File: src/rtl/transmitter_fsm.sv
// ---------------------------------------------------------------------------
// transmitter_fsm
//   Command-driven serial transmitter holding a 2x4 matrix of 8-bit cells.
//   A 3-bit action code writes a byte into the addressed cell, clears the
//   matrix, or streams one cell, one row or the whole matrix out of tx as
//   UART-style frames (start 0, 8 data bits LSB first, stop 1).
//
// Ports
//   clk            : single clock, all logic on posedge
//   rst            : synchronous active-high reset (clears memory, aborts send)
//   d0..d7         : write data, d0 = LSB
//   row            : row address (0..1)
//   col0, col1     : column address {col1,col0} (0..3)
//   action0..2     : action code {action2,action1,action0}
//                    0 nop, 1 write, 2 send cell, 3 send row, 4 send all,
//                    5 clear, 6/7 nop
//   tx             : serial line, idle high
//   busy           : high while any frame is in progress
//   cell0..cell7   : bits of the cell at the live (row,col) address
// ---------------------------------------------------------------------------
module transmitter_fsm #(
  parameter int CLKS_PER_BIT = 4
) (
  input  logic clk,
  input  logic rst,
  input  logic d0,
  input  logic d1,
  input  logic d2,
  input  logic d3,
  input  logic d4,
  input  logic d5,
  input  logic d6,
  input  logic d7,
  input  logic row,
  input  logic col0,
  input  logic col1,
  input  logic action0,
  input  logic action1,
  input  logic action2,
  output logic tx,
  output logic busy,
  output logic cell0,
  output logic cell1,
  output logic cell2,
  output logic cell3,
  output logic cell4,
  output logic cell5,
  output logic cell6,
  output logic cell7
);

  localparam int CNT_W = (CLKS_PER_BIT > 1) ? $clog2(CLKS_PER_BIT) : 1;
  localparam logic [CNT_W-1:0] BAUD_LAST = CNT_W'(CLKS_PER_BIT - 1);

  localparam logic [2:0] ACT_WRITE    = 3'd1;
  localparam logic [2:0] ACT_SEND_ONE = 3'd2;
  localparam logic [2:0] ACT_SEND_ROW = 3'd3;
  localparam logic [2:0] ACT_SEND_ALL = 3'd4;
  localparam logic [2:0] ACT_CLEAR    = 3'd5;

  typedef enum logic [1:0] {
    IDLE,
    START,
    DATA,
    STOP
  } state_t;

  state_t state, state_next;

  logic [7:0]       mem [8];
  logic [2:0]       addr;
  logic [7:0]       wdata;
  logic [2:0]       action;
  logic [CNT_W-1:0] baud_cnt;
  logic [2:0]       bit_cnt;
  logic [7:0]       shreg;
  logic [2:0]       cur_idx;
  logic [2:0]       last_idx;
  logic             baud_last;
  logic             last_frame;
  logic             is_send;

  assign addr   = {row, col1, col0};
  assign wdata  = {d7, d6, d5, d4, d3, d2, d1, d0};
  assign action = {action2, action1, action0};

  assign baud_last  = (baud_cnt == BAUD_LAST);
  assign last_frame = (cur_idx == last_idx);
  assign is_send    = (action == ACT_SEND_ONE) || (action == ACT_SEND_ROW) ||
                      (action == ACT_SEND_ALL);

  // Cell read port follows the live address inputs with no register delay.
  assign {cell7, cell6, cell5, cell4, cell3, cell2, cell1, cell0} = mem[addr];

  // State register.
  always_ff @(posedge clk) begin
    if (rst) begin
      state <= IDLE;
    end else begin
      state <= state_next;
    end
  end

  // Next-state logic. Actions are only looked at in IDLE, so anything that
  // arrives mid-send is simply dropped.
  always_comb begin
    state_next = state;
    case (state)
      IDLE:  if (is_send) state_next = START;
      START: if (baud_last) state_next = DATA;
      DATA:  if (baud_last && (bit_cnt == 3'd7)) state_next = STOP;
      STOP:  if (baud_last) state_next = last_frame ? IDLE : START;
      default: state_next = IDLE;
    endcase
  end

  // Datapath: memory, baud/bit counters and the frame shift register.
  // A multi-frame send is tracked as a cell index range [cur_idx, last_idx];
  // each following frame's byte is loaded as the previous stop bit ends so
  // that frames run back to back.
  always_ff @(posedge clk) begin
    if (rst) begin
      for (int i = 0; i < 8; i++) begin
        mem[i] <= 8'd0;
      end
      baud_cnt <= '0;
      bit_cnt  <= 3'd0;
      shreg    <= 8'd0;
      cur_idx  <= 3'd0;
      last_idx <= 3'd0;
    end else if (state == IDLE) begin
      baud_cnt <= '0;
      bit_cnt  <= 3'd0;
      case (action)
        ACT_WRITE: mem[addr] <= wdata;
        ACT_SEND_ONE: begin
          cur_idx  <= addr;
          last_idx <= addr;
          shreg    <= mem[addr];
        end
        ACT_SEND_ROW: begin
          cur_idx  <= {row, 2'b00};
          last_idx <= {row, 2'b11};
          shreg    <= mem[{row, 2'b00}];
        end
        ACT_SEND_ALL: begin
          cur_idx  <= 3'd0;
          last_idx <= 3'd7;
          shreg    <= mem[0];
        end
        ACT_CLEAR: begin
          for (int i = 0; i < 8; i++) begin
            mem[i] <= 8'd0;
          end
        end
        default: ;
      endcase
    end else begin
      baud_cnt <= baud_last ? '0 : baud_cnt + 1'b1;
      if (baud_last) begin
        if (state == DATA) begin
          shreg   <= shreg >> 1;
          bit_cnt <= bit_cnt + 3'd1;
        end
        if ((state == STOP) && !last_frame) begin
          cur_idx <= cur_idx + 3'd1;
          shreg   <= mem[cur_idx + 3'd1];
        end
      end
    end
  end

  // Outputs decoded from the registered state, so tx/busy change only on
  // clock edges.
  always_comb begin
    tx   = 1'b1;
    busy = 1'b0;
    case (state)
      START: begin
        tx   = 1'b0;
        busy = 1'b1;
      end
      DATA: begin
        tx   = shreg[0];
        busy = 1'b1;
      end
      STOP: begin
        tx   = 1'b1;
        busy = 1'b1;
      end
      default: begin
        tx   = 1'b1;
        busy = 1'b0;
      end
    endcase
  end

endmodule

File: config.mk
export PLATFORM = asap7
export DESIGN_NAME = transmitter_fsm
export DESIGN_NICKNAME = d
export VERILOG_FILES = /design/src/rtl/transmitter_fsm.sv
export SDC_FILE = /design/constraint.sdc
export NUM_CORES = 1
export LEC_CHECK = 0
export ABC_CLOCK_PERIOD_IN_PS = 877
export BUFFER_PORTS_ARGS = -buffer_cell BUFx2_ASAP7_75t_R
export CORE_MARGIN = 2.5
export CORE_UTILIZATION = 38
export CORNER = TC
export CTS_CLUSTER_SIZE = 24
export DETAILED_ROUTE_END_ITERATION = 7
export PLACE_DENSITY = 0.53
export SYNTH_ARGS = -nofsm -noshare
export SYNTH_HDL_FRONTEND = slang
export SYNTH_SLANG_ARGS = --single-unit
File: constraint.sdc
# times in ps, capacitances in fF
create_clock -name clk -period 877 [get_ports clk]
set_input_delay 131.55 -clock clk [delete_from_list [all_inputs] [get_ports clk]]
set_output_delay 131.55 -clock clk [all_outputs]
set_load 10 [all_outputs]
======== Word level (Yosys, flattened, before mapping) ========
Memory sizes are Yosys's and may differ from the RTL's.
Cells that the tools add are included.
Widths: inputs -> output; s select.
cells by class
  bitwise logic cells ..................... 8
  equal/unequal tests ..................... 16
  reduce and logical (&&, ||, !) cells .... 19
  muxes and demuxes ....................... 39
  $add $sub $neg .......................... 3
operator list
  cell                 number
  $mux 8               13
  $pmux 8 s3           1
  $pmux 3 s3           2
  $mux 1               13
  $mux 3               4
  $eq 3x3->1 const B   3
  $mux 2               4
  $ne 2x2->1 const B   4
  $or 1x1->1           8
  $pmux 2 s4           1
  $reduce_or 8->1      1
  $add 3x1->3 const B  2
  $eq 2x2->1 const B   3
  $eq 3x2->1 const B   2
  $reduce_and 3->1     2
  $reduce_bool 3->1    2
  $reduce_or 3->1      2
  $ne 4x4->1 const B   1
  $reduce_and 2->1     2
  $reduce_and 4->1     1
  $reduce_bool 2->1    2
  $eq 3x1->1 const B   1
  $eq 3x3->1           1
  $add 2x1->2 const B  1
  7 further kinds      9
storage, ports and cells
  input bits .............................. 16
  memory bits (writable) .................. 64
  flip-flop bits (word level) ............. 21
  word-level logic and storage cells ...... 92
  output and inout port bits .............. 10
  memories ................................ 1
memories
  name  depth  bits a word  rd ports  clocked after memory_dff  wr ports  line  RTL
  mem   8      8            4         0                         8         70    logic [7:0] mem [8];

======== Longest topological paths before layout ========
Gate-level depths: netlist of run 1.
  depth after elaboration ................. 7
  mapped depth ............................ 9

======== Worst setup path after synthesis of run 1 ========
No wires, ideal clock.
  path kind ............................... input -> output
  start point ............................. input port col0
  end point ............................... output port cell5
  path slack .............................. 425.6 ps
  path buffers ............................ 2
  stages on the path ...................... 7
  arrival time ............................ 319.8 ps
  required time ........................... 745.4 ps
  cells stage by stage .................... BUFx3 -> BUFx2 -> NAND2x1 -> OA21x2 -> AO221x1 -> NOR3x1 -> INVx1
on the way
  cells in the longest elaborated chain, start to end .. 1
RTL lines
  what             line  RTL
  start, declared  35    input logic col0,
  $mem_v2 8x8      --
  end, declared    47    output logic cell5,
Every way passes these cells.

======== Final worst setup path of run 1 ========
  start point ............................. input port col0
  end point ............................... output port cell6
on the way
  cells in the longest elaborated chain, start to end .. 1
RTL lines
  what           line  RTL
  $mem_v2 8x8    --
  end, declared  48    output logic cell6,
Every way passes these cells.

==> results.cfg, run 1 <==
[outcome]
status = completed

[grt]
grt_start_max_net_pins = 51
grt_pass1_wl_mm = 3.04
grt_usage_pct = 6.85
grt_pass1_vias = 4878
grt-ovfl-total = 0

[floorplan]
fp-row-count = 50
io_pins = 26
initial_core_util_pct = 39.1
die-area_um2 = 354
die_h_um = 18.8
fp.dieW_um = 18.8
coreArea_um2 = 186

[synth]
synth_seq_area_share_pct = 34.1
yosysTopAreaCellShare_pct = 34.1
syn_area_um2 = 72.7
synthAdderAreaFrac_pct = 0
ys.flop_type = DFFHQNx1
avgSynthCellArea_um2 = 0.122
synth_comb_area_leader = compound AO/OA/AOI/OAI gates
yosysTopAreaCell = DFFHQNx1
synth_async_sr_flop_share_pct = 0
syn_inst = 594
ys_types = 41
yosys_warnings = 1
synthSimpleGateAreaFrac_pct = 25.2
synth-compound-area-share_pct = 30.5
yosys_register_bits = 85
syn-num-nets = 610
synth_xor_area_share_pct = 1.57
netlist_top_cells_area = DFFHQNx1, AO21x1, AO32x1

[sta]
post-route-period-util_pct = 65.7
max_freq_mhz = 1740
timing.hold.ws_ps = 62.3
drv_slew = 0
tns_ps = 0
worst_pin_slew_ps = 206
hold_viol = 0
timing.slew.headroom_pct = 35.6
fin_crit_ps = 576
setup_violations = 0
skew_ps = 5.33
grt_setup_unrepaired = no

[cells_and_area]
layout_common_cells = DFFHQNx1, INVx1, AO21x1
fin_nets = 613
fillers = 954
syn_to_final_growth_pct = 5.02
layout_commonest_cell = DFFHQNx1
drive_gt1_share_pct = 26.1
final_cell_count_no_fill = 701
antenna_cells = 0

[power]
p_switching_uw = 77.1
clockPowerShare_pct = 29.7
p_int_uw = 160
switching_share_pct = 32.4
power.leakage_uw = 0.0680
irDropWorstVdd_mv = 1.08
seqPwrFrac_pct = 50.6
p_per_area_nw_per_um2 = 3110
combinationalPowerShare_pct = 19.7

[clock_network]
post_cts_resized = 0
cts.clk_slew.worst_paths_ps = 30
clock-sinks = 85
ctsHoldBuffers = 0
cts_inserted_buffers = 9
cts_setup_buffers = 0
cts_root_buffer = BUFx4
h-tree-depth = 3
clk_latency_ps = 67
tritoncts = done
clock_path_buffers = 2

[route]
routed_via_density = 8.21
drc_errors = 0
vias = 5754
wl_mm = 2.09
avgRoutedWirePerCell_um = 2.98
drtAntennaViolNets = 0
first_iter_violations = 244
dr.pass1.iters = 4

[setup_path]
path_max_fanout = 50
r2r_cells = 7
crit_type = primary input to output port
start_kind = primary input
worst_ep_required_time_ps = 745
arrival_ps = 445
crit_path_end_kind = output port

[place]
gp_congestion = 0.582
place_inst = 686
dpl.hpwl_mm = 1.55
portBuffers = 25

[flow_run]
drv_cap = 0

[min_path]
hold_class = flop to flop
min_path_cells = 1
## through the flow
stage          setup WS (ps)  instance area (µm²)  utilization (%)  total power (µW)
2_1_floorplan            426                 72.7                -               165
3_3_place_gp             315                 74.5             40.1               172
3_5_place_dp             311                 74.5             40.1               172
4_1_cts                  310                 76.3             41.0               238
5_1_grt                  294                 76.3             41.0               243
6_report                 301                 76.3             41.0               237
## area by class of cell
type	count	area, µm²	area share [%]
Inverter	73	3.27	4.28
Multi-Input combinational cell	402	41.6	54.6
Clock inverter	5	0.758	0.994
Sequential cell	85	24.8	32.5
Clock buffer	10	1.04	1.36
Tap cell	100	2.92	3.82
Timing Repair Buffer	26	1.91	2.50
## synthesized netlist by cell type, types with 19 or more instances
master    number
OA211x2       27
AO32x1        33
AO21x2        23
DFFHQNx1      85
AND2x2        31
NOR2x1        40
AO21x1        47
AND3x1        42
NAND2x1       32
INVx1         70
OR3x1         31
BUFx2         19
## worst paths after layout
check                     end         from  slack [ps]
setup / recovery        cell6         col0         301
hold / removal    last_idx[0]  last_idx[0]          62
setup reg to reg    mem[4][1]     state[1]         502
hold reg to reg   last_idx[0]  last_idx[0]          62
## power groups by stage
stage | Sequential [µW] | Combinational (µW) | Clock, µW
floorplan | 124 | 40.7 | 0
global placement | 125 | 46.6 | 0
detailed placement | 125 | 46.6 | 0
CTS | 120 | 46.7 | 70.8
global route | 120 | 48.7 | 74.0
finish | 120 | 46.8 | 70.6
## registers in the layout (all words and copies together) (netlist names)
signal,count
mem,64
shreg,8
bit_cnt,3
cur_idx,3
last_idx,3
baud_cnt,2
state,2
## layer usage
metal	vias up	track usage (%)	wire length (µm)
M4	25	2.17	238
M6	0	0	4
M5	3	1.17	27
M2	3220	17.3	877
M3	374	12.6	938
M7	-	0	0
M1	2132	-	-
## kinds of logic after synthesis
| family | count (synthesis) |
|---|---|
| buffers and inverters | 107 |
| AOI/OAI and AO/OA | 194 |
| and+or+nand+nor | 201 |
| xor gates and xnor gates | 7 |
| DFF | 85 |
## critical path, stage by stage
cell	delay, ps
BUFx2	94
NOR2x1	63
AND3x1	32
OR3x1	28
OR4x2	46
BUFx2	38
No activity file was read; power rests on OpenSTA's default activity.
==> inputs of run 2 (changes only) <==
ABC_CLOCK_PERIOD_IN_PS = 500   (was 877)
PLACE_DENSITY = 0.55   (was 0.53)
clock period = 500 ps   (was 877 ps; I/O delays follow)
==> run 2 against run 1 <==
Compared with the run above:
- hold slack got worse by 30 ps
- power increased by 75%
- first-iteration DRC count decreased by 30%
- global-route usage decreased by 0.12 points
- sequential power increased by 76%
- utilization increased by 0.19 points
- critical path type unchanged
==> results.cfg, run 2 (same netlist as run 1, synthesis figures left out) <==
[route]
drc_errors = 0
first_iter_violations = 171
dr.pass1.iters = 4
drtAntennaViolNets = 0
avgRoutedWirePerCell_um = 2.90
wl_mm = 2.05
routed_via_density = 8.28
vias = 5835

[clock_network]
clk_latency_ps = 66
cts_inserted_buffers = 9
ctsHoldBuffers = 0
h-tree-depth = 3
cts_setup_buffers = 0
post_cts_resized = 0
cts.clk_slew.worst_paths_ps = 29
clock_path_buffers = 2
tritoncts = done
clock-sinks = 85
cts_root_buffer = BUFx4

[floorplan]
coreArea_um2 = 186
die-area_um2 = 354
fp-row-count = 50
initial_core_util_pct = 39.1
fp.dieW_um = 18.8
io_pins = 26
die_h_um = 18.8

[cells_and_area]
design_area_um2 = 76.6
top_regs = mem x64, shreg x8
largest_register = mem
fin_nets = 616
largest_reg_flops = 64
syn_to_final_growth_pct = 5.50
layout_commonest_cell = DFFHQNx1
antenna_cells = 0
drive_gt1_share_pct = 26.6
layout_common_cells = DFFHQNx1, INVx1, AO21x1
final_cell_count_no_fill = 705
fillers = 955

[min_path]
hold_class = primary input to flop

[setup_path]
path_max_fanout = 25
crit_path_end_kind = output port
crit_type = primary input to output port
arrival_ps = 340
path_cells = BUFx2 -> NOR2x2 -> OA211x2 -> OR3x1 -> OR4x2 -> BUFx2
slowest_delay_ps = 55
worst_ep_required_time_ps = 425
start_kind = primary input
cp_slowest_cell = BUFx2
critPathBufInv = 2
crit_path_frequent_cell = BUFx2
cpLargestDelayFamily = simple AND/OR/NAND/NOR gates

[sta]
skew_ps = 4.92
timing.hold.ws_ps = 32.4
hold_viol = 0
post-route-period-util_pct = 83.0
worst_pin_slew_ps = 170
tns_ps = 0
grt_setup_unrepaired = no
timing.slew.headroom_pct = 46.9
max_freq_mhz = 2410
setup_violations = 0
fin_crit_ps = 415
drv_slew = 0

[power]
p_total_uw = 416
p_per_area_nw_per_um2 = 5430
irDropWorstVdd_mv = 1.53
combinationalPowerShare_pct = 19.6
power.leakage_uw = 0.0685
switching_share_pct = 31.3
p_switching_uw = 130
p_int_uw = 286
clockPowerShare_pct = 29.7
seqPwrFrac_pct = 50.7

[place]
portBuffers = 25
place_inst = 689
gp_congestion = 0.616
place_area_um2 = 74.8
dpl.hpwl_mm = 1.55

[grt]
grt_pass1_wl_mm = 2.98
grt_start_max_net_pins = 32
grt_usage_pct = 6.73
grt-ovfl-total = 0
grt_pass1_vias = 5033

[flow_run]
drv_cap = 0

[outcome]
status = completed
-- run 2: changes by cell type in the layout (fill, tap and decap cells not counted) --
cell / delta
BUFx10: +1
BUFx3: +3
BUFx4f: -1
INVx3: +3
INVx5: -1
INVx6: -1
-- run 2: power by group through the flow --
| stage | Clock [µW] | Combinational, µW | Sequential [µW] |
|---|---|---|---|
| after floorplan | 0 | 71.4 | 217 |
| after global placement | 0 | 80.8 | 220 |
| after detailed placement | 0 | 80.7 | 220 |
| after CTS | 124 | 80.9 | 211 |
| after global routing | 131 | 84.6 | 211 |
| final | 124 | 81.6 | 211 |
-- run 2: final timing paths --
check                    from           to  slack (ps)  cells after the start
setup / recovery          row        cell6          85                      6
hold reg to reg   last_idx[0]  last_idx[0]          63                      1
hold / removal            rst     state[0]          32                      2
setup reg to reg   cur_idx[0]   cur_idx[2]         122                      6
-- run 2: layout make-up --
| cell class | count | area [µm²] | share of cell area [%] |
|---|---|---|---|
| clock buffer | 10 | 1.12 | 1.46 |
| clock inverter | 6 | 0.758 | 0.989 |
| inverter | 73 | 3.27 | 4.26 |
| multi-input combinational | 402 | 41.6 | 54.3 |
| sequential | 85 | 24.8 | 32.3 |
| tap | 100 | 2.92 | 3.80 |
| timing repair buffer | 29 | 2.17 | 2.83 |
-- run 2: layer usage --
layer | wire length, µm | GRT usage [%]
M7 | 0 | 0
M6 | 0 | 0
M5 | 52 | 1.76
M4 | 252 | 2.19
M3 | 931 | 12.6
M2 | 810 | 16.1
-- run 2: stage by stage --
| step | utilization [%] | setup slack, ps |
|---|---|---|
| after CTS | 41.2 | 89.3 |
| after global routing | 41.2 | 75.0 |
| after floorplan | - | 162 |
| final | 41.2 | 85.0 |
| after detailed placement | 40.2 | 89.9 |
| after global placement | 40.2 | 89.0 |
==> inputs of run 3 (changes only) <==
ABC_CLOCK_PERIOD_IN_PS = 430   (was 500)
PLACE_DENSITY = 0.53   (was 0.55)
clock period = 430 ps   (was 500 ps; I/O delays follow)
==> run 3 against run 2 <==
Compared with the run above:
- register-to-register slack got worse by 50 ps
- die area did not move
- sequential cell count did not move
- sequential power rose by 16%
- non-clock buffer count rose by 5
- design area rose by 1.3%
- clock skew rose by 1.3 ps
- critical path type unchanged
==> results.cfg, run 3 (same netlist as run 1, synthesis figures left out) <==
[sta]
skew_ps = 6.26
drv_slew = 0
hold_viol = 0
setup_violations = 0
timing.slew.headroom_pct = 46.7
tns_ps = 0
worst_pin_slew_ps = 171
fin_crit_ps = 379
post-route-period-util_pct = 88.2
grt_setup_unrepaired = no
max_freq_mhz = 2640

[setup_path]
cpLargestDelayFamily = simple AND/OR/NAND/NOR gates
crit_type = primary input to output port
crit_path_frequent_cell = BUFx2
worst_ep_required_time_ps = 366
start_kind = primary input
cp_slowest_cell = OR4x2
arrival_ps = 315
slowest_delay_ps = 46
r2r_slack_ps = 71
crit_path_end_kind = output port
path_max_fanout = 18
critPathBufInv = 3
path_cells = BUFx2 -> BUFx6f -> NOR2x1 -> AND3x1 -> OR3x1 -> OR4x2 -> BUFx2

[power]
p_int_uw = 374
switching_share_pct = 28.8
irDropWorstVdd_mv = 2.73
power.leakage_uw = 0.0707
combinationalPowerShare_pct = 18.7
p_per_area_nw_per_um2 = 6760
seqPwrFrac_pct = 46.5
p_switching_uw = 151
clockPowerShare_pct = 34.8

[grt]
grt-ovfl-total = 0
grt_pass1_vias = 5021
grt_pass1_wl_mm = 3.05
grt_usage_pct = 6.91
grt_start_max_net_pins = 43

[clock_network]
post_cts_resized = 0
h-tree-depth = 3
cts.clk_slew.worst_paths_ps = 30
tritoncts = done
ctsHoldBuffers = 0
cts_root_buffer = BUFx4
clock-sinks = 85
clk_latency_ps = 68
clock_path_buffers = 2
cts_setup_buffers = 0
cts_inserted_buffers = 9

[place]
portBuffers = 25
place_inst = 694
dpl.hpwl_mm = 1.60
gp_congestion = 0.612
place_area_um2 = 75.4

[route]
dr.pass1.iters = 4
routed_via_density = 8.29
vias = 5876
wl_mm = 2.12
avgRoutedWirePerCell_um = 2.98
drtAntennaViolNets = 0
first_iter_violations = 150
drc_errors = 0

[cells_and_area]
utilization_pct = 41.8
drive_gt1_share_pct = 27.1
fin_nets = 621
seq_area_um2 = 24.8
fillers = 977
largest_register = mem
top_regs = mem x64, shreg x8
largest_reg_flops = 64
layout_commonest_cell = DFFHQNx1
design_area_um2 = 77.6
syn_to_final_growth_pct = 6.84
multi_input_area_um2 = 41.6
final_cell_count_no_fill = 709
antenna_cells = 0
layout_common_cells = DFFHQNx1, INVx1, AO21x1

[min_path]
hold_class = primary input to flop

[floorplan]
fp-row-count = 50
coreArea_um2 = 186
initial_core_util_pct = 39.1
die-area_um2 = 354
io_pins = 26
die_h_um = 18.8
fp.dieW_um = 18.8

[outcome]
status = completed

[flow_run]
drv_cap = 0
-- run 3: cell types whose count changed in the layout (fill, tap and decap cells not counted) --
| cell | change |
|---|---|
| BUFx4f | +2 |
| BUFx10 | -1 |
| INVx5 | +1 |
| BUFx3 | +2 |
| CKINVDCx6p67 | -1 |
| BUFx6f | +3 |
| INVx3 | -4 |
| BUFx24 | +2 |
-- run 3: power groups by stage --
stage	clock network, µW	logic (µW)	registers, µW
2_1_floorplan	0	83.0	252
3_3_place_gp	0	97.3	254
3_5_place_dp	0	97.5	254
4_1_cts	185	97.7	244
5_1_grt	191	102	244
6_report	183	98.4	244
-- run 3: per-stage QoR --
stage          worst slack (ps)  total power [µW]  hold slack (ps)
6_report                   50.9               525             18.2
3_5_place_dp               54.7               352             62.5
4_1_cts                    54.2               527             17.9
5_1_grt                    44.6               537             15.1
2_1_floorplan               112               335             59.9
3_3_place_gp               55.4               352             62.4
-- run 3: worst register-to-register path, stage delays in order (launching register included) --
cell and delay (ps):
DFFHQNx1 86, AND2x4 43, INVx4 24, OR5x2 78, NOR2x2 31, OR2x2 48, NOR2x1 18, AO21x2 26
-- run 3: worst paths after layout --
kind                    start          end  cells after the start
setup reg to reg     state[0]    mem[4][7]                      7
hold reg to reg   last_idx[2]  last_idx[2]                      1
setup / recovery         col0        cell6                      7
hold / removal            rst     state[0]                      2
-- run 3: routing by layer --
layer,part of all wire [%],track usage [%],vias up,wire (µm)
M4,11,2.58,39,238
M5,2.2,1.66,0,46
M2,41,16.3,3279,860
M3,46,13.0,409,971
M6,0,0,0,0
M7,0,0,-,0
M1,-,-,2149,-
-- run 3: cell type report --
class	count	share of cell area, %
clock buffers	13	2.61
clock inverters	2	0.282
inverters	73	4.21
multi-input cells	402	53.6
flip-flops and latches	85	31.9
well taps	100	3.76
repair buffers	34	3.59
